Note: the PDK is modified. The flow below ran on ASAP7 with modified .lib files, in which the cells' delays, pin capacitances and power were randomly rescaled. The results are therefore not those of the original ASAP7. The other PDK files (.lef, .gds, wire RC) are unchanged.

### src/rtl/wire_ops_arbiter.sv
// Round-robin arbiter sharing one registered wire-ops ALU (AND/XOR) between NUM_REQ requesters.
// Optional per-requester saturating grant counters are enabled by defining WIRE_OPS_ARB_STATS_EN.
module wire_ops_arbiter #(
    parameter int NUM_REQ = 4,
    parameter int WIDTH   = 8,
    parameter int ID_W    = 2
) (
    input  logic                     sys_clk,
    input  logic                     sys_rst,
    input  logic [NUM_REQ-1:0]       req_valid,
    output logic [NUM_REQ-1:0]       req_ready,
    input  logic [NUM_REQ*WIDTH-1:0] req_a,
    input  logic [NUM_REQ*WIDTH-1:0] req_b,
    input  logic [NUM_REQ-1:0]       req_sel,
    output logic                     rsp_valid,
    input  logic                     rsp_ready,
    output logic [WIDTH-1:0]         rsp_y,
    output logic [ID_W-1:0]          rsp_id
`ifdef WIRE_OPS_ARB_STATS_EN
    ,
    output logic [NUM_REQ*16-1:0]    stat_grants
`endif
);

    logic             rsp_valid_q, rsp_valid_d;
    logic [WIDTH-1:0] rsp_y_q, rsp_y_d;
    logic [ID_W-1:0]  rsp_id_q, rsp_id_d;
    logic [ID_W-1:0]  rr_ptr_q, rr_ptr_d;

    logic [WIDTH-1:0] a_arr [NUM_REQ];
    logic [WIDTH-1:0] b_arr [NUM_REQ];
    logic [ID_W-1:0]  winner;
    logic             found;
    logic             can_accept;
    logic             grant_en;
    logic [WIDTH-1:0] alu_y;

    for (genvar gi = 0; gi < NUM_REQ; gi++) begin : g_unpack
        assign a_arr[gi] = req_a[gi*WIDTH +: WIDTH];
        assign b_arr[gi] = req_b[gi*WIDTH +: WIDTH];
    end

    // Scan from rr_ptr upward, wrapping modulo NUM_REQ (which need not be a power of two).
    always_comb begin
        logic [ID_W:0] idx_w;
        winner = '0;
        found  = 1'b0;
        idx_w  = '0;
        for (int k = 0; k < NUM_REQ; k++) begin
            idx_w = {1'b0, rr_ptr_q} + (ID_W+1)'(k);
            if (idx_w >= (ID_W+1)'(NUM_REQ)) begin
                idx_w = idx_w - (ID_W+1)'(NUM_REQ);
            end
            if (!found && req_valid[idx_w[ID_W-1:0]]) begin
                found  = 1'b1;
                winner = idx_w[ID_W-1:0];
            end
        end
    end

    assign can_accept = !rsp_valid_q || rsp_ready;
    // Gating with sys_rst keeps every req_ready low while reset is held.
    assign grant_en   = found && can_accept && sys_rst;

    for (genvar gi = 0; gi < NUM_REQ; gi++) begin : g_ready
        assign req_ready[gi] = grant_en && (winner == ID_W'(gi)) && req_valid[gi];
    end

    assign alu_y = req_sel[winner] ? (a_arr[winner] & b_arr[winner])
                                   : (a_arr[winner] ^ b_arr[winner]);

    always_comb begin
        rsp_valid_d = rsp_valid_q;
        rsp_y_d     = rsp_y_q;
        rsp_id_d    = rsp_id_q;
        rr_ptr_d    = rr_ptr_q;
        if (grant_en) begin
            rsp_valid_d = 1'b1;
            rsp_y_d     = alu_y;
            rsp_id_d    = winner;
            rr_ptr_d    = (winner == ID_W'(NUM_REQ-1)) ? '0 : winner + 1'b1;
        end else if (rsp_ready) begin
            rsp_valid_d = 1'b0;
        end
    end

    always_ff @(posedge sys_clk or negedge sys_rst) begin
        if (!sys_rst) begin
            rsp_valid_q <= 1'b0;
            rsp_y_q     <= '0;
            rsp_id_q    <= '0;
            rr_ptr_q    <= '0;
        end else begin
            rsp_valid_q <= rsp_valid_d;
            rsp_y_q     <= rsp_y_d;
            rsp_id_q    <= rsp_id_d;
            rr_ptr_q    <= rr_ptr_d;
        end
    end

    assign rsp_valid = rsp_valid_q;
    assign rsp_y     = rsp_y_q;
    assign rsp_id    = rsp_id_q;

`ifdef WIRE_OPS_ARB_STATS_EN
    for (genvar gi = 0; gi < NUM_REQ; gi++) begin : g_stats
        logic [15:0] grants_q;
        always_ff @(posedge sys_clk or negedge sys_rst) begin
            if (!sys_rst) begin
                grants_q <= '0;
            end else if (req_ready[gi] && (grants_q != 16'hFFFF)) begin
                grants_q <= grants_q + 16'd1;
            end
        end
        assign stat_grants[gi*16 +: 16] = grants_q;
    end
`endif

endmodule
### config.mk
export PLATFORM = asap7
export DESIGN_NAME = wire_ops_arbiter
export DESIGN_NICKNAME = d
export VERILOG_FILES = /design/src/rtl/wire_ops_arbiter.sv
export SDC_FILE = /design/constraint.sdc
export NUM_CORES = 1
export LEC_CHECK = 0
export BUFFER_PORTS_ARGS = -buffer_cell BUFx2_ASAP7_75t_R
export CORE_ASPECT_RATIO = 0.9
export CORE_MARGIN = 1
export CORE_UTILIZATION = 48
export CORNER = TC
export DETAILED_ROUTE_END_ITERATION = 10
export PLACE_DENSITY = 0.83
export SKIP_LAST_GASP = 1
export SLEW_MARGIN = 0
export SYNTH_ARGS = -nofsm -noshare
export SYNTH_HDL_FRONTEND = slang
export SYNTH_SLANG_ARGS = --single-unit
export TC_NLDM_LIB_FILES = /design/modified/asap7sc7p5t_AO_RVT_TT_nldm_211120.lib /design/modified/asap7sc7p5t_INVBUF_RVT_TT_nldm_220122.lib /design/modified/asap7sc7p5t_OA_RVT_TT_nldm_211120.lib /design/modified/asap7sc7p5t_SIMPLE_RVT_TT_nldm_211120.lib /design/modified/asap7sc7p5t_SEQ_RVT_TT_nldm_220123.lib
### constraint.sdc
# times in ps, capacitances in fF
create_clock -name sys_clk -period 552 [get_ports sys_clk]
set_input_delay 27.6 -clock sys_clk [delete_from_list [all_inputs] [get_ports sys_clk]]
set_output_delay 27.6 -clock sys_clk [all_outputs]
set_load 0.5 [all_outputs]
### asap7_excerpts/config.mk
# From asap7/config.mk (excerpt)
# The design's config.mk overrides what is set with ?=.
export DONT_USE_CELLS          = *x1p*_ASAP7* *xp*_ASAP7*
export DONT_USE_CELLS          += SDF* ICG*
export IO_PLACER_H             ?= M4
export IO_PLACER_V             ?= M5
export PLACE_DENSITY ?= 0.60
export MIN_ROUTING_LAYER       ?= M2
export MIN_CLK_ROUTING_LAYER   ?= M4
export MAX_ROUTING_LAYER       ?= M7
### asap7_excerpts/tech.lef
# From asap7/lef/asap7_tech_1x_201209.lef (excerpt)
LAYER M2
  TYPE ROUTING ;
  DIRECTION HORIZONTAL ;
  WIDTH 0.018 ;
  PITCH 0.045 0.036 ;
END M2
LAYER M3
  TYPE ROUTING ;
  DIRECTION VERTICAL ;
  PITCH 0.036 ;
  WIDTH 0.018 ;
END M3
LAYER M4
  TYPE ROUTING ;
  DIRECTION HORIZONTAL ;
  PITCH 0.048 ;
  WIDTH 0.024 ;
END M4
LAYER M5
  TYPE ROUTING ;
  DIRECTION VERTICAL ;
  PITCH 0.048 ;
  WIDTH 0.024 ;
END M5
LAYER M6
  TYPE ROUTING ;
  DIRECTION HORIZONTAL ;
  PITCH 0.064 ;
  WIDTH 0.032 ;
END M6
LAYER M7
  TYPE ROUTING ;
  DIRECTION VERTICAL ;
  PITCH 0.064 ;
  WIDTH 0.032 ;
  TYPE ROUTING ;
  DIRECTION VERTICAL ;
END M7
# From asap7/lef/asap7sc7p5t_28_R_1x_220121a.lef (excerpt)
SITE asap7sc7p5t
  CLASS CORE ;
  SIZE 0.054 BY 0.270 ;
END asap7sc7p5t
### asap7_excerpts/setRC.tcl
# From asap7/setRC.tcl (excerpt)
# Resistance in kohm and capacitance in fF, per um of wire. Final timing uses extracted values instead.
set_layer_rc -layer M2 -resistance 4.62311E-02 -capacitance 1.84542E-01
set_layer_rc -layer M3 -resistance 3.63251E-02 -capacitance 1.53955E-01
set_layer_rc -layer M4 -resistance 2.03083E-02 -capacitance 1.89434E-01
set_layer_rc -layer M5 -resistance 1.93005E-02 -capacitance 1.71593E-01
set_layer_rc -layer M6 -resistance 1.18619E-02 -capacitance 1.76146E-01
set_layer_rc -layer M7 -resistance 1.25311E-02 -capacitance 1.47030E-01
set_wire_rc -signal -resistance 3.23151E-02 -capacitance 1.73323E-01
set_wire_rc -clock -resistance 5.13971E-02 -capacitance 1.44549E-01
### asap7_excerpts/modified/cells.lib
/* modified .lib (not the original values) */
/* Excerpt of the modified library that the flow read. It holds, for a selection of cell families,
   the type with the most total area after synthesis of the first run. Some cells of the worst setup
   path after layout of the first run are included. Delay tables are given for some arcs of that
   path, cut to the rows and columns near its slews and loads. Of an arc's conditions, only those
   that set its delay on the path are kept. Further tables are examples, with their first few index
   points only. All files have the units and conditions of the first. Everything else is left out.
   */
/* /design/modified/asap7sc7p5t_AO_RVT_TT_nldm_211120.lib (modified) */
library (asap7sc7p5t_AO_RVT_TT_nldm_211120) {
  delay_model : table_lookup;
  capacitive_load_unit (1,ff);
  leakage_power_unit : "1pW";
  time_unit : "1ps";
  voltage_unit : "1V";
  nom_voltage : 0.7;
  lu_table_template (delay_template_7x7_x1) {
    variable_1 : input_net_transition;
    variable_2 : total_output_net_capacitance;
  }
  power_lut_template (power_template_7x7_x1) {
    variable_1 : input_transition_time;
    variable_2 : total_output_net_capacitance;
  }
  cell (AO21x1_ASAP7_75t_R) {
    area : 0.08748;
    leakage_power () {
      value : 81.2931;
    }
    pin (Y) {
      direction : output;
      function : "(A1 * A2) + (B)";
      internal_power () {
        related_pin : "B";
        when : "(!A1 * !A2)";
        rise_power (power_template_7x7_x1) {
          index_1 ("5, 10, 20");
          index_2 ("0.72, 1.44");
          values ( \
            "0.0859112, 0.0893571", \
            "0.0823752, 0.0856264", \
            "0.0789106, 0.0816507" \
          );
        }
      }
    }
    pin (A1) {
      direction : input;
      capacitance : 0.539344;
    }
    pin (A2) {
      direction : input;
      capacitance : 0.552919;
    }
    pin (B) {
      direction : input;
      capacitance : 0.553615;
    }
  }
  cell (AO221x1_ASAP7_75t_R) {
    area : 0.1458;
    pin (Y) {
      direction : output;
      function : "(A1 * A2) + (B1 * B2) + (C)";
      timing () {
        related_pin : "C";
        timing_sense : positive_unate;
        timing_type : combinational;
        when : "(A1 * !A2 * !B1 * !B2)";
        cell_rise (delay_template_7x7_x1) {
          index_1 ("10, 20, 40, 80");
          index_2 ("0.72, 1.44, 2.88");
          values ( \
            "23.0563, 26.885, 33.9233", \
            "27.0226, 30.8319, 37.8663", \
            "33.6468, 37.5248, 44.6237", \
            "42.7358, 46.7697, 53.928" \
          );
        }
      }
    }
    pin (A1) {
      direction : input;
      capacitance : 0.457753;
    }
    pin (A2) {
      direction : input;
      capacitance : 0.424478;
    }
    pin (B1) {
      direction : input;
      capacitance : 0.502301;
    }
    pin (B2) {
      direction : input;
      capacitance : 0.470405;
    }
    pin (C) {
      direction : input;
      capacitance : 0.467208;
    }
  }
}
/* /design/modified/asap7sc7p5t_INVBUF_RVT_TT_nldm_220122.lib (modified) */
library (asap7sc7p5t_INVBUF_RVT_TT_nldm_211120) {
  lu_table_template (delay_template_7x7_x1) {
    variable_1 : input_net_transition;
    variable_2 : total_output_net_capacitance;
  }
  cell (BUFx2_ASAP7_75t_R) {
    area : 0.0729;
    leakage_power () {
      value : 88.6769;
    }
    pin (Y) {
      direction : output;
      function : "A";
    }
    pin (A) {
      direction : input;
      capacitance : 0.512908;
    }
  }
  cell (BUFx6f_ASAP7_75t_R) {
    area : 0.1458;
    pin (Y) {
      direction : output;
      function : "A";
      timing () {
        related_pin : "A";
        timing_sense : positive_unate;
        timing_type : combinational;
        cell_fall (delay_template_7x7_x1) {
          index_1 ("40, 80, 160, 320");
          index_2 ("11.52, 23.04");
          values ( \
            "47.2364, 56.7687", \
            "59.4663, 69.2455", \
            "76.2766, 86.4987", \
            "99.5023, 110.444" \
          );
        }
      }
    }
    pin (A) {
      direction : input;
      capacitance : 1.15476;
    }
  }
  cell (INVx1_ASAP7_75t_R) {
    area : 0.04374;
    leakage_power () {
      value : 20.9751;
    }
    pin (Y) {
      direction : output;
      function : "!A";
      timing () {
        related_pin : "A";
        timing_sense : negative_unate;
        timing_type : combinational;
        cell_rise (delay_template_7x7_x1) {
          index_1 ("5, 10, 20");
          index_2 ("0.72, 1.44");
          values ( \
            "7.52879, 10.727", \
            "9.4823, 12.6613", \
            "12.6366, 16.6428" \
          );
        }
      }
    }
    pin (A) {
      direction : input;
      capacitance : 0.539337;
    }
  }
}
/* /design/modified/asap7sc7p5t_OA_RVT_TT_nldm_211120.lib (modified) */
library (asap7sc7p5t_OA_RVT_TT_nldm_211120) {
  lu_table_template (delay_template_7x7_x1) {
    variable_1 : input_net_transition;
    variable_2 : total_output_net_capacitance;
  }
  cell (OA22x2_ASAP7_75t_R) {
    area : 0.1458;
    leakage_power () {
      value : 85.8748;
    }
    pin (Y) {
      direction : output;
      function : "(A1 * B1) + (A1 * B2) + (A2 * B1) + (A2 * B2)";
    }
    pin (A1) {
      direction : input;
      capacitance : 0.530818;
    }
    pin (A2) {
      direction : input;
      capacitance : 0.568287;
    }
    pin (B1) {
      direction : input;
      capacitance : 0.485147;
    }
    pin (B2) {
      direction : input;
      capacitance : 0.538019;
    }
  }
  cell (OAI21x1_ASAP7_75t_R) {
    area : 0.11664;
    pin (Y) {
      direction : output;
      function : "(!A1 * !A2) + (!B)";
      timing () {
        related_pin : "B";
        timing_sense : negative_unate;
        timing_type : combinational;
        when : "(!A1 * A2)";
        cell_fall (delay_template_7x7_x1) {
          index_1 ("10, 20, 40");
          index_2 ("5.76, 11.52, 23.04");
          values ( \
            "30.7742, 51.3595, 92.5696", \
            "34.7327, 55.5467, 96.4722", \
            "43.3245, 63.9802, 104.809" \
          );
        }
      }
    }
    pin (A1) {
      direction : input;
      capacitance : 1.07903;
    }
    pin (A2) {
      direction : input;
      capacitance : 0.923922;
    }
    pin (B) {
      direction : input;
      capacitance : 1.21317;
    }
  }
}
/* /design/modified/asap7sc7p5t_SIMPLE_RVT_TT_nldm_211120.lib (modified) */
library (asap7sc7p5t_SIMPLE_RVT_TT_nldm_211120) {
  lu_table_template (delay_template_7x7_x1) {
    variable_1 : input_net_transition;
    variable_2 : total_output_net_capacitance;
  }
  power_lut_template (power_template_7x7_x1) {
    variable_1 : input_transition_time;
    variable_2 : total_output_net_capacitance;
  }
  cell (AND2x2_ASAP7_75t_R) {
    area : 0.08748;
    leakage_power () {
      value : 53.923;
    }
    pin (Y) {
      direction : output;
      function : "(A * B)";
      timing () {
        related_pin : "A";
        timing_sense : positive_unate;
        timing_type : combinational;
        cell_rise (delay_template_7x7_x1) {
          index_1 ("5, 10, 20");
          index_2 ("1.44, 2.88");
          values ( \
            "14.9124, 17.6622", \
            "15.842, 18.5835", \
            "17.6136, 20.3504" \
          );
        }
      }
      internal_power () {
        related_pin : "B";
        rise_power (power_template_7x7_x1) {
          index_1 ("5, 10, 20");
          index_2 ("1.44, 2.88, 5.76");
          values ( \
            "0.147081, 0.15374, 0.160558", \
            "0.144241, 0.150826, 0.157801", \
            "0.139123, 0.142945, 0.149028" \
          );
        }
      }
    }
    pin (A) {
      direction : input;
      capacitance : 0.352828;
    }
    pin (B) {
      direction : input;
      capacitance : 0.384215;
    }
  }
  cell (NAND2x1_ASAP7_75t_R) {
    area : 0.08748;
    leakage_power () {
      value : 72.076;
    }
    pin (Y) {
      direction : output;
      function : "(!A) + (!B)";
      timing () {
        related_pin : "A";
        timing_sense : negative_unate;
        timing_type : combinational;
        cell_rise (delay_template_7x7_x1) {
          index_1 ("5, 10");
          index_2 ("0.72, 1.44, 2.88");
          values ( \
            "11.5186, 14.8088, 21.2263", \
            "13.4227, 16.8209, 23.217" \
          );
        }
      }
    }
    pin (A) {
      direction : input;
      capacitance : 0.762441;
    }
    pin (B) {
      direction : input;
      capacitance : 0.762555;
    }
  }
  cell (NOR2x1_ASAP7_75t_R) {
    area : 0.08748;
    leakage_power () {
      value : 54.9821;
    }
    pin (Y) {
      direction : output;
      function : "(!A * !B)";
      timing () {
        related_pin : "A";
        timing_sense : negative_unate;
        timing_type : combinational;
        cell_rise (delay_template_7x7_x1) {
          index_1 ("5, 10");
          index_2 ("0.72, 1.44, 2.88");
          values ( \
            "9.02126, 11.7484, 17.1208", \
            "10.4828, 13.2314, 18.6318" \
          );
        }
      }
    }
    pin (A) {
      direction : input;
      capacitance : 0.720979;
    }
    pin (B) {
      direction : input;
      capacitance : 0.73237;
    }
  }
  cell (OR4x1_ASAP7_75t_R) {
    area : 0.10206;
    leakage_power () {
      value : 53.2961;
    }
    pin (Y) {
      direction : output;
      function : "(A) + (B) + (C) + (D)";
      timing () {
        related_pin : "A";
        timing_sense : positive_unate;
        timing_type : combinational;
        cell_rise (delay_template_7x7_x1) {
          index_1 ("5, 10");
          index_2 ("0.72, 1.44, 2.88");
          values ( \
            "19.3, 23.6839, 32.0108", \
            "21.7237, 26.0869, 34.4215" \
          );
        }
      }
    }
    pin (A) {
      direction : input;
      capacitance : 0.61406;
    }
    pin (B) {
      direction : input;
      capacitance : 0.568411;
    }
    pin (C) {
      direction : input;
      capacitance : 0.56421;
    }
    pin (D) {
      direction : input;
      capacitance : 0.584249;
    }
  }
  cell (TIEHIx1_ASAP7_75t_R) {
    area : 0.04374;
    leakage_power () {
      value : 0.491026;
    }
    pin (H) {
      direction : output;
      function : "1";
    }
  }
  cell (XNOR2x1_ASAP7_75t_R) {
    area : 0.17496;
    leakage_power () {
      value : 134.762;
    }
    pin (Y) {
      direction : output;
      function : "(A * B) + (!A * !B)";
    }
    pin (A) {
      direction : input;
      capacitance : 1.01811;
    }
    pin (B) {
      direction : input;
      capacitance : 1.01595;
    }
  }
  cell (XNOR2x2_ASAP7_75t_R) {
    area : 0.16038;
    pin (Y) {
      direction : output;
      function : "(A * B) + (!A * !B)";
      timing () {
        related_pin : "B";
        timing_sense : negative_unate;
        timing_type : combinational;
        when : "!A";
        cell_fall (delay_template_7x7_x1) {
          index_1 ("10, 20, 40");
          index_2 ("1.44, 2.88");
          values ( \
            "48.7899, 53.75", \
            "52.3863, 57.3797", \
            "57.7617, 62.7485" \
          );
        }
      }
    }
    pin (A) {
      direction : input;
      capacitance : 0.651679;
    }
    pin (B) {
      direction : input;
      capacitance : 0.630033;
    }
  }
}
/* /design/modified/asap7sc7p5t_SEQ_RVT_TT_nldm_220123.lib (modified) */
library (asap7sc7p5t_SEQ_RVT_TT_nldm_220123) {
  lu_table_template (delay_template_7x7) {
    variable_1 : input_net_transition;
    variable_2 : total_output_net_capacitance;
  }
  power_lut_template (passive_power_template_7x1) {
    variable_1 : input_transition_time;
  }
  cell (DFFASRHQNx1_ASAP7_75t_R) {
    area : 0.37908;
    leakage_power () {
      value : 132.735;
    }
    pin (QN) {
      direction : output;
      function : "IQN";
      timing () {
        related_pin : "CLK";
        timing_sense : non_unate;
        timing_type : rising_edge;
        cell_fall (delay_template_7x7) {
          index_1 ("10, 20, 40, 80");
          index_2 ("2.88, 5.76, 11.52");
          values ( \
            "96.5236, 115.324, 145.592", \
            "101.229, 120.033, 150.303", \
            "109.163, 127.973, 158.264", \
            "120.673, 139.487, 169.784" \
          );
        }
      }
    }
    pin (CLK) {
      direction : input;
      capacitance : 0.462899;
      internal_power () {
        when : "(!D * !RESETN * !SETN * !QN)";
        rise_power (passive_power_template_7x1) {
          index_1 ("5, 10, 20");
          values ( \
            "0.259004, 0.256185, 0.251451" \
          );
        }
      }
    }
    pin (D) {
      direction : input;
      capacitance : 0.561679;
    }
    pin (RESETN) {
      direction : input;
      capacitance : 0.73979;
    }
    pin (SETN) {
      direction : input;
      capacitance : 1.07945;
    }
    ff (IQN,IQNN) {
      clear : "!SETN";
      clocked_on : "CLK";
      next_state : "!D";
      preset : "!RESETN";
    }
  }
}
(results with the modified .lib)
The excerpt's cells in the synthesized netlist of the first run
{"cell_type": "DFFASRHQNx1", "count": 13, "total_area_um2": 4.928}
{"cell_type": "AO21x1", "count": 27, "total_area_um2": 2.362}
{"cell_type": "AND2x2", "count": 24, "total_area_um2": 2.100}
{"cell_type": "NAND2x1", "count": 22, "total_area_um2": 1.925}
{"cell_type": "XNOR2x1", "count": 7, "total_area_um2": 1.225}
{"cell_type": "AO221x1", "count": 8, "total_area_um2": 1.166}
{"cell_type": "OA22x2", "count": 8, "total_area_um2": 1.166}
{"cell_type": "BUFx2", "count": 11, "total_area_um2": 0.802}
{"cell_type": "NOR2x1", "count": 8, "total_area_um2": 0.700}
{"cell_type": "INVx1", "count": 14, "total_area_um2": 0.612}
{"cell_type": "OAI21x1", "count": 4, "total_area_um2": 0.467}
{"cell_type": "XNOR2x2", "count": 2, "total_area_um2": 0.321}
{"cell_type": "BUFx6f", "count": 1, "total_area_um2": 0.146}
{"cell_type": "OR4x1", "count": 1, "total_area_um2": 0.102}
{"cell_type": "TIEHIx1", "count": 1, "total_area_um2": 0.044}
{"cell_type": "types not in the excerpt (12)", "count": 41, "total_area_um2": 4.593}
{"cell_type": "all cells", "count": 192, "total_area_um2": 22.657}

Slew, load and delay along the final worst setup path of the first run
Loads are pin plus wire capacitance. Wire resistance can move a delay away from a plain table lookup.
{"block": "layout_launch", "path_type": "register to register", "launch_clock_arrival_ps": 61.4}
{"cell_type": "DFFASRHQNx1", "arc": "CLK to QN", "edges": "rise to fall", "wire_delay_in_ps": 0.0, "in_slew_ps": 37.3, "load_cap_fF": 4.04, "arc_delay_ps": 115.5, "t_out_ps": 176.9}
{"cell_type": "OAI21x1", "arc": "B to Y", "edges": "fall to rise", "wire_delay_in_ps": 0.3, "in_slew_ps": 66.3, "load_cap_fF": 0.54, "arc_delay_ps": 19.4, "t_out_ps": 196.6}
{"cell_type": "AO221x1", "arc": "C to Y", "edges": "rise to rise", "wire_delay_in_ps": 0.0, "in_slew_ps": 25.0, "load_cap_fF": 2.00, "arc_delay_ps": 35.2, "t_out_ps": 231.8}
{"cell_type": "OAI21x1", "arc": "B to Y", "edges": "rise to fall", "wire_delay_in_ps": 0.1, "in_slew_ps": 29.8, "load_cap_fF": 11.00, "arc_delay_ps": 56.7, "t_out_ps": 288.7}
{"cell_type": "BUFx6f", "arc": "A to Y", "edges": "fall to fall", "wire_delay_in_ps": 2.4, "in_slew_ps": 97.5, "load_cap_fF": 18.65, "arc_delay_ps": 68.2, "t_out_ps": 359.3}
{"cell_type": "AO21x1", "arc": "A2 to Y", "edges": "fall to fall", "wire_delay_in_ps": 1.7, "in_slew_ps": 42.9, "load_cap_fF": 1.10, "arc_delay_ps": 35.9, "t_out_ps": 396.9}
{"cell_type": "OAI22x1", "arc": "B2 to Y", "edges": "fall to rise", "wire_delay_in_ps": 0.0, "in_slew_ps": 15.8, "load_cap_fF": 1.24, "arc_delay_ps": 22.2, "t_out_ps": 419.2}
{"cell_type": "XNOR2x2", "arc": "B to Y", "edges": "rise to fall", "wire_delay_in_ps": 0.1, "in_slew_ps": 29.8, "load_cap_fF": 1.03, "arc_delay_ps": 53.6, "t_out_ps": 472.8}
{"cell_type": "AOI221x1", "arc": "B1 to Y", "edges": "fall to rise", "wire_delay_in_ps": 0.1, "in_slew_ps": 14.3, "load_cap_fF": 0.83, "arc_delay_ps": 19.0, "t_out_ps": 491.9}
{"block": "layout_path_end", "t_arrival_ps": 492.0, "required_ps": 587.7, "slack_ps": 95.7}

(results with the modified .lib)
==> results.cfg, run 1 <==
[route]
viasPerCell = 6.32
wl_m3_um = 255
drt.antenna.violating_nets = 0
wire_per_inst_um = 1.77
m2Wirelength_um = 192
dr.pass1.iters = 3
vias = 2103
routed_wl_um = 591
dr_wl_m4_um = 91
drtIter0Drc = 35
drcViolationCount = 0

[critical_path]
cp-end-kind = register
cp.required_ps = 588
cp.arrival_ps = 492
path_max_fanout = 22
worstSetupStartpointType = register
worstSetupPathType = reg2reg

[cts]
cts_resized = 0
cts_max_level = 1
path_clk_slew_ps = 37
cts_tree = done
cts_buffers = 3
cts_buffer_depth = 2
clk_latency_ps = 62
cts_sinks = 13
ctsRootBufferMaster = BUFx2

[timing]
rsz0062_at_grt = no
worst_pin_slew_ps = 164
finClkSkew_ps = 3.72
finalHoldViolCount = 0
slew_headroom_pct = 48.8
period_share_pct = 82.7
finalSetupTns_ps = 0
hold_ws_ps = 9.26
fmax_mhz = 2190
setup_viol = 0
period_needed_ps = 456
finalMaxSlewViolations = 0

[place]
dp_hpwl_um = 486
gp_congestion = 0.513
io_buffers = 89

[pwr]
internal_power_mw = 0.132
seqPwrFrac_pct = 19.2
switching_share_pct = 45.8
switchingPower_mw = 0.111
p_leak_nw = 12.0
power-per-cell-area_nw_per_um2 = 7960
power_frac_clock_pct = 6.4
irDropWorstVdd_mv = 2.95
p_comb_share_pct = 74.4
p_total_mw = 0.243

[layout]
drive_gt1_share_pct = 48.4
nFillCells = 252
diodes = 0
area_growth_syn_to_layout_pct = 34.6
nets = 363

[synthesis]
synth_top_area_share_pct = 21.8
post_synth.cell_area_avg_sq_um = 0.118
synth-seq-cells = 13
yosysMostFrequentCell = AO21x1
netlist_area_sq_um = 22.7
synthFlopType = DFFASRHQNx1
synth_area_leader_cell = DFFASRHQNx1
synth_area_leaders = DFFASRHQNx1, AO21x1, AND2x2
syn_inst = 192
synth_warnings = 1
synth_common_cells = AO21x1, AND2x2, NAND2x1
synthArstFlopShare_pct = 100
synthDistinctLibCells = 27
ys_seq_area_share_pct = 21.8

[global_routing]
grt_overflow = 0
grt_max_degree = 23
grt_pass1_vias = 2072
grt.total_usage_pct = 9.28
grt_pass1_wl_um = 913

[die]
rows = 23
ios = 90
coreArea_sq_um = 44.6
start_util_pct = 50.8
fp.dieW_um = 9.24
dieArea_sq_um = 78.7
die_h_um = 8.52

[job]
cap_violations = 0

[hold_path]
worstHoldPathType = in2async

[status]
status = completed
-- final cells by class --
type / count / area [sq um] / share of cell area, %
Multi-Input combinational cell: 147 / 15.7 / 51.4
Timing Repair Buffer: 95 / 7.03 / 23.1
Tap cell: 46 / 1.34 / 4.40
Tie cell: 13 / 0.569 / 1.87
Sequential cell: 13 / 4.93 / 16.2
Inverter: 15 / 0.671 / 2.20
Clock buffer: 4 / 0.292 / 0.956
-- state kept, by name, summed over array words and instances (netlist names) --
register and count:
rsp_id 2, rsp_y 8, rr_ptr_q 2, rsp_valid 1
-- cell families after synthesis --
group | synth area share (%)
other | 0.193
AND/OR/NAND/NOR | 26.0
AO/OA/AOI/OAI | 36.3
XOR/XNOR | 6.82
buffers and inverters | 8.94
flip-flops | 21.8
-- timing repair --
action / in CTS / in global routing
hold endpoints to repair: 14 / 0
endpoints found under the setup margin: 0 / 0
hold buffers: 3 / 0
setup buffers: 0 / 0
-- power by group through the flow --
stage | sequential (mW) | combinational (mW) | clock, mW
after CTS | 0.0467 | 0.181 | 0.0154
after global routing | 0.0473 | 0.191 | 0.0161
final | 0.0466 | 0.181 | 0.0156
after detailed placement | 0.0476 | 0.180 | 0
after floorplan | 0.0470 | 0.153 | 0
after global placement | 0.0475 | 0.178 | 0
-- placed cells by master (no fill, tap or decap), drive strengths merged --
master,instances
AND2,24
AND3,4
AND4,7
AO21,27
AO22,1
AO221,8
AO32,7
AOI21,8
AOI221,1
BUF,99
DFFASRHQN,13
INV,15
NAND2,22
NOR2,8
OA21,3
OA211,2
OA22,8
OAI21,4
OAI22,3
OR4,1
TIEHI,13
XNOR2,9
-- per-stage QoR --
stage / std cells / instance area (sq um) / util (%) / setup slack [ps]
5_1_grt: 333 / 30.5 / 68.4 / 82.1
6_report: 333 / 30.5 / 68.4 / 95.7
3_3_place_gp: 326 / 30.0 / 67.2 / 109
3_5_place_dp: 326 / 30.0 / 67.2 / 103
2_1_floorplan: 204 / 23.2 / - / 149
4_1_cts: 333 / 30.5 / 68.4 / 98.2
-- final timing paths --
check / start / end / slack, ps / depth (start not counted)
min reg2reg: rsp_id[0]$_DFFE_PN0P_ / rsp_id[0]$_DFFE_PN0P_ / 89 / 2
min in group sys_clk: rsp_ready / rsp_valid$_DFFE_PN0P_ / 16 / 4
min: sys_rst / rsp_y[1]$_DFFE_PN0P_ / 9 / 3
max reg2reg: rr_ptr_q[1]$_DFFE_PN0P_ / rsp_y[1]$_DFFE_PN0P_ / 96 / 8
max: rr_ptr_q[1]$_DFFE_PN0P_ / rsp_y[1]$_DFFE_PN0P_ / 96 / 8
max in group asynchronous: sys_rst / rsp_y[5]$_DFFE_PN0P_ / 511 / 3
-- critical path: stages (launching register included) --
cell,delay [ps]
DFFASRHQNx1,116
OAI21x1,19
AO221x1,35
OAI21x1,57
BUFx6f,68
AO21x1,36
OAI22x1,22
XNOR2x2,54
AOI221x1,19
-- layer usage --
layer	vias to the layer above	global-route usage, %	share of wire [%]
M4	57	6.07	15
M3	170	16.8	43
M2	1027	18.0	32
M7	-	0	0
M1	849	-	-
M5	0	5.07	8.6
M6	0	0	0
Note: power is estimated with default switching activity, not from simulation.
==> inputs of run 2 (changes only) <==
--- a/config.mk
+++ b/config.mk
@@ -8,10 +8,10 @@
 export BUFFER_PORTS_ARGS = -buffer_cell BUFx2_ASAP7_75t_R
 export CORE_ASPECT_RATIO = 0.9
 export CORE_MARGIN = 1
-export CORE_UTILIZATION = 48
+export CORE_UTILIZATION = 43
 export CORNER = TC
 export DETAILED_ROUTE_END_ITERATION = 10
-export PLACE_DENSITY = 0.83
+export PLACE_DENSITY = 0.78
 export SKIP_LAST_GASP = 1
 export SLEW_MARGIN = 0
 export SYNTH_ARGS = -nofsm -noshare
==> constraint.sdc (replaced) <==
# times in ps, capacitances in fF
create_clock -name sys_clk -period 380 [get_ports sys_clk]
set_input_delay 19 -clock sys_clk [delete_from_list [all_inputs] [get_ports sys_clk]]
set_output_delay 19 -clock sys_clk [all_outputs]
set_load 0.5 [all_outputs]
(results with the modified .lib)
==> run 2 against run 1 <==
  * The flow now finishes with violations (setup timing)
  * Largest power group unchanged
  * Non-clock buffer count increased by 22
  * Largest cell class unchanged
  * Worst hold slack got worse by 8.2 ps
  * Global-route usage increased by 0.29 points
  * Highest routed layer unchanged
  * First-iteration DRC count decreased by 8.6%
==> results.cfg, run 2 (synthesized netlist as in run 1, its figures left out) <==
[cts]
cts_max_level = 1
cts_buffer_depth = 2
ctsRootBufferMaster = BUFx2
cts_buffers = 3
path_clk_slew_ps = 41
clk_latency_ps = 64
cts_sinks = 13
cts_tree = done

[timing]
finalMaxSlewViolations = 0
worst_pin_slew_ps = 161
setup_viol = 11
period_needed_ps = 413
fmax_mhz = 2420
finalHoldViolCount = 0
rsz0062_at_grt = yes
worst_slack_ps = -33.0
finalSetupTns_ps = -272
finClkSkew_ps = 5.72
period_share_pct = 109
slew_headroom_pct = 49.6

[critical_path]
worstSetupStartpointType = register
cp_slowest_cell = DFFASRHQNx1
path_max_fanout = 6
worstSetupPathType = reg2reg
cp_top_family = compound AO/OA/AOI/OAI gates
worstReg2RegEnd = rsp_y[2]$_DFFE_PN0P_
rr_worst_depth = 9
r2r-start = rr_ptr_q[1]$_DFFE_PN0P_
cp_cell_sequence = OAI21x1 > AO221x1 > OAI21x1 > BUFx6f > BUFx6f > AOI21x1 > AO32x1 > NOR2x1 > AO221x1
cp.required_ps = 419
r2r_slack_ps = -33
cp.arrival_ps = 452
crit_path_max_incr_delay_ps = 109
path_buf_inv = 2
cp-end-kind = register

[pwr]
irDropWorstVdd_mv = 2.73
power-per-cell-area_nw_per_um2 = 12200
p_leak_nw = 14.3

[layout]
drive_gt1_share_pct = 52.4
largest_reg_flops = 8
final_common_cell = BUFx2
stdcell_count = 359
final_cell_mix = BUFx2, AO21x1, AND2x2
diodes = 0
nets = 385
area_growth_syn_to_layout_pct = 46.5

[global_routing]
grt_pass1_vias = 2311
grt_overflow = 0
grt.total_usage_pct = 9.57
grt_pass1_wl_um = 1010
grt_max_degree = 19

[hold_path]
worstHoldEndpoint = rsp_valid$_DFFE_PN0P_
worstHoldPathType = in2reg
hold_start = rsp_ready
hold_depth = 4

[route]
dr.pass1.iters = 2
vias = 2288
viasPerCell = 6.37
drtIter0Drc = 32
drcViolationCount = 0
drt.antenna.violating_nets = 0
routed_wl_um = 636
wl_m3_um = 283
wire_per_inst_um = 1.77
m2Wirelength_um = 214
dr_wl_m4_um = 93

[job]
cap_violations = 0

[place]
dp_cells = 345
gp_congestion = 0.519
io_buffers = 89
dp_hpwl_um = 506

[die]
fp.dieW_um = 9.65
die_h_um = 8.89
coreArea_sq_um = 51.4
dieArea_sq_um = 85.8
rows = 25
start_util_pct = 44.1
ios = 90

[status]
violations = setup timing
status = finished with violations
-- run 2: stage by stage --
| stage | hold WS [ps] | utilization, % | instance area (sq um) | setup slack (ps) | power (mW) |
|---|---|---|---|---|---|
| 2_1_floorplan | -10.6 | - | 23.2 | -21.5 | 0.292 |
| 4_1_cts | 2.71 | 64.4 | 33.1 | -29.2 | 0.404 |
| 5_1_grt | 5.44 | 64.6 | 33.2 | -39.8 | 0.425 |
| 3_3_place_gp | 46.1 | 61.8 | 31.8 | -18.4 | 0.358 |
| 3_5_place_dp | 46.7 | 61.8 | 31.8 | -31.3 | 0.364 |
| 6_report | 1.05 | 64.6 | 33.2 | -33.0 | 0.406 |
-- run 2: what timing repair did --
item	4_1_cts	5_1_grt
setup buffers	1	1
hold buffers	3	0
setup endpoints to repair	11	12
hold endpoints to repair	14	0
resized for setup	9	5
gates cloned	6	0
pin swaps	7	3
-- run 2: worst min-delay path: cells and delay by family --
| family | cells | cell delay (ps) |
|---|---|---|
| buffers and inverters | 3 | 54 |
| AOI/OAI and AO/OA | 1 | 22 |
-- run 2: layout make-up --
type                            count  area (sq um)
Sequential cell                    13          4.93
Tap cell                           50          1.46
Timing Repair Buffer              117          9.55
Tie cell                           13         0.569
Inverter                           15         0.671
Multi-Input combinational cell    147          15.7
Fill cell                         301          18.2
Clock inverter                      1        0.0729
Clock buffer                        3         0.219
-- run 2: routing by layer --
metal  global-route usage, %  vias up  part of all wire, %
M5                      4.61        0                  7.1
M2                      19.2     1160                   34
M1                         -      891                    -
M6                         0        0                    0
M4                      4.53       48                   15
M3                      18.5      189                   44
M7                         0        -                    0
-- run 2: report_power, final --
group          switching [mW]  internal (mW)
Combinational           0.156          0.160
Sequential            0.00761         0.0594
Clock                  0.0155        0.00702
-- run 2: how the worst max path moves through the flow --
stage	cells after the start	start	slack (ps)	endpoint
2_1_floorplan	8	rr_ptr_q[1]$_DFFE_PN0P_	-21	rsp_y[1]$_DFFE_PN0P_
3_3_place_gp	8	rr_ptr_q[1]$_DFFE_PN0P_	-18	rsp_y[1]$_DFFE_PN0P_
3_5_place_dp	9	rr_ptr_q[1]$_DFFE_PN0P_	-31	rsp_y[7]$_DFFE_PN0P_
4_1_cts	7	rr_ptr_q[1]$_DFFE_PN0P_	-29	rsp_y[1]$_DFFE_PN0P_
5_1_grt	7	rr_ptr_q[1]$_DFFE_PN0P_	-40	rsp_y[1]$_DFFE_PN0P_
6_report	9	rr_ptr_q[1]$_DFFE_PN0P_	-33	rsp_y[2]$_DFFE_PN0P_
==> inputs of run 3 (changes only) <==
--- a/config.mk
+++ b/config.mk
@@ -11,6 +11,7 @@
 export CORE_UTILIZATION = 43
 export CORNER = TC
 export DETAILED_ROUTE_END_ITERATION = 10
+export GPL_TIMING_DRIVEN = 0
 export PLACE_DENSITY = 0.78
 export SKIP_LAST_GASP = 1
 export SLEW_MARGIN = 0
(results with the modified .lib)
==> run 3 against run 2 <==
  * The run still ends with setup timing unresolved
  * Clock skew is 0.82 ps lower
  * Sequential cell count is the same
  * Clock-buffer cell count up 1
  * Via count is 2.4% lower
  * Worst hold slack better by 0.60 ps
  * Non-clock buffer count unchanged
  * Sequential power up 2%
  * Sequential share of layout area rose by 0.13 points
  * Worst setup slack got worse by 11 ps
  * First-iteration DRC count increased by 59%
  * Critical endpoint is now rsp_y[1]$_DFFE_PN0P_
  * Largest cell class unchanged
  * Highest routed layer unchanged
==> results.cfg, run 3 (synthesized netlist as in run 1, its figures left out) <==
[route]
drtIter0Drc = 51
dr.pass1.iters = 3
routed_wl_um = 613
viasPerCell = 6.22
drt.antenna.violating_nets = 0
vias = 2232
wire_per_inst_um = 1.71
drcViolationCount = 0

[pwr]
switchingPower_mw = 0.175
power_frac_clock_pct = 5.5
seqPwrFrac_pct = 17.3
irDropWorstVdd_mv = 2.81
power-per-cell-area_nw_per_um2 = 12100
switching_share_pct = 44.0
internal_power_mw = 0.222
p_leak_nw = 14.0
p_comb_share_pct = 77.2

[global_routing]
grt_pass1_vias = 2179
grt_overflow = 0
grt_max_degree = 14
grt_pass1_wl_um = 947
grt.total_usage_pct = 8.94

[layout]
drive_gt1_share_pct = 52.1
final_cell_mix = BUFx2, AO21x1, AND2x2
final_common_cell = BUFx2
largest_reg_flops = 8
fin_area_sq_um = 32.9
nets = 385
area_growth_syn_to_layout_pct = 45.2
final_util_pct = 64.0
diodes = 0
stdcell_count = 359

[hold_path]
worstHoldPathType = in2async

[job]
cap_violations = 0

[timing]
period_share_pct = 111
fmax_mhz = 2360
period_needed_ps = 424
rsz0062_at_grt = yes
finalMaxSlewViolations = 0
worst_slack_ps = -43.6
setup_viol = 13
finClkSkew_ps = 4.90
worst_pin_slew_ps = 95.5
finalHoldViolCount = 0
slew_headroom_pct = 70.2

[place]
place_area_sq_um = 31.2
io_buffers = 89
dp_cells = 343
gp_congestion = 0.531
dp_hpwl_um = 491

[die]
fp.dieW_um = 9.65
start_util_pct = 44.1
coreArea_sq_um = 51.4
dieArea_sq_um = 85.8
rows = 25
die_h_um = 8.89
ios = 90

[critical_path]
r2r-start = rr_ptr_q[1]$_DFFE_PN0P_
worstSetupStartpointType = register
path_max_fanout = 8
rr_worst_depth = 7
r2r_slack_ps = -44
cp.arrival_ps = 464
worstSetupPathType = reg2reg
cp-end-kind = register
cp.required_ps = 421
worstReg2RegEnd = rsp_y[1]$_DFFE_PN0P_

[cts]
cts_buffer_depth = 2
cts_buffers = 3
ctsRootBufferMaster = BUFx2
path_clk_slew_ps = 37
cts_max_level = 1
cts_sinks = 13
clk_latency_ps = 62
cts_tree = done

[status]
violations = setup timing
status = finished with violations
[run 3: cell count changes in the layout (fill, tap and decap cells not counted), sizes merged]
cell and change:
BUF +1, INV -1
[run 3: cell type report]
| cell class | instances | area [sq um] |
|---|---|---|
| buffer | 13 | 1.41 |
| clock buffer | 4 | 0.292 |
| fill | 296 | 18.5 |
| inverter | 15 | 0.671 |
| multi-input combinational | 147 | 15.7 |
| sequential | 13 | 4.93 |
| tap | 50 | 1.46 |
| tie | 13 | 0.569 |
| timing repair buffer | 104 | 7.90 |
[run 3: repair_timing]
action	in CTS	in global routing
setup buffers	8	4
hold buffers	3	0
endpoints found under the hold margin	14	0
pin swaps	6	2
setup endpoints to repair	13	12
gates resized for setup	12	1
[run 3: worst max-delay path, cell delays in order (launching register included)]
cell	delay [ps]
DFFASRHQNx1	121
OAI21x1	21
AO221x1	36
OAI21x1	41
AO21x1	43
OA22x2	57
OA211x2	62
AOI221x1	18
[run 3: worst max path at each step]
stage          slack [ps]                   end               startpoint  cells past startpoint
6_report              -44  rsp_y[1]$_DFFE_PN0P_  rr_ptr_q[1]$_DFFE_PN0P_                      7
5_1_grt               -58          req_ready[2]  rr_ptr_q[1]$_DFFE_PN0P_                      7
4_1_cts               -44  rsp_y[1]$_DFFE_PN0P_  rr_ptr_q[1]$_DFFE_PN0P_                      7
3_5_place_dp          -53  rsp_y[1]$_DFFE_PN0P_  rr_ptr_q[1]$_DFFE_PN0P_                      8
3_3_place_gp          -50  rsp_y[1]$_DFFE_PN0P_  rr_ptr_q[1]$_DFFE_PN0P_                      8
2_1_floorplan         -21  rsp_y[1]$_DFFE_PN0P_  rr_ptr_q[1]$_DFFE_PN0P_                      8
[run 3: power groups by stage]
stage | Clock [mW] | Combinational, mW | Sequential [mW]
global route | 0.0231 | 0.321 | 0.0694
finish | 0.0220 | 0.306 | 0.0685
CTS | 0.0221 | 0.300 | 0.0686
detailed placement | 0 | 0.277 | 0.0701
global placement | 0 | 0.274 | 0.0700
floorplan | 0 | 0.224 | 0.0683
[run 3: through the flow]
stage / hold WS [ps] / total power, mW / setup WS, ps / TNS (ps)
after global routing: 2.83 / 0.413 / -58.0 / -620
after floorplan: -10.6 / 0.292 / -21.5 / -132
after CTS: 4.25 / 0.391 / -44.3 / -458
final: 1.64 / 0.397 / -43.6 / -449
after detailed placement: 27.4 / 0.348 / -52.7 / -389
after global placement: 26.7 / 0.344 / -50.3 / -359
[run 3: per-layer routing]
metal | vias to the layer above | track usage (%) | wire [um]
M3 | 165 | 16.5 | 265
M7 | - | 0 | 0
M1 | 889 | - | -
M4 | 49 | 3.84 | 83
M5 | 0 | 5.02 | 52
M6 | 0 | 0 | 0
M2 | 1129 | 18.6 | 211
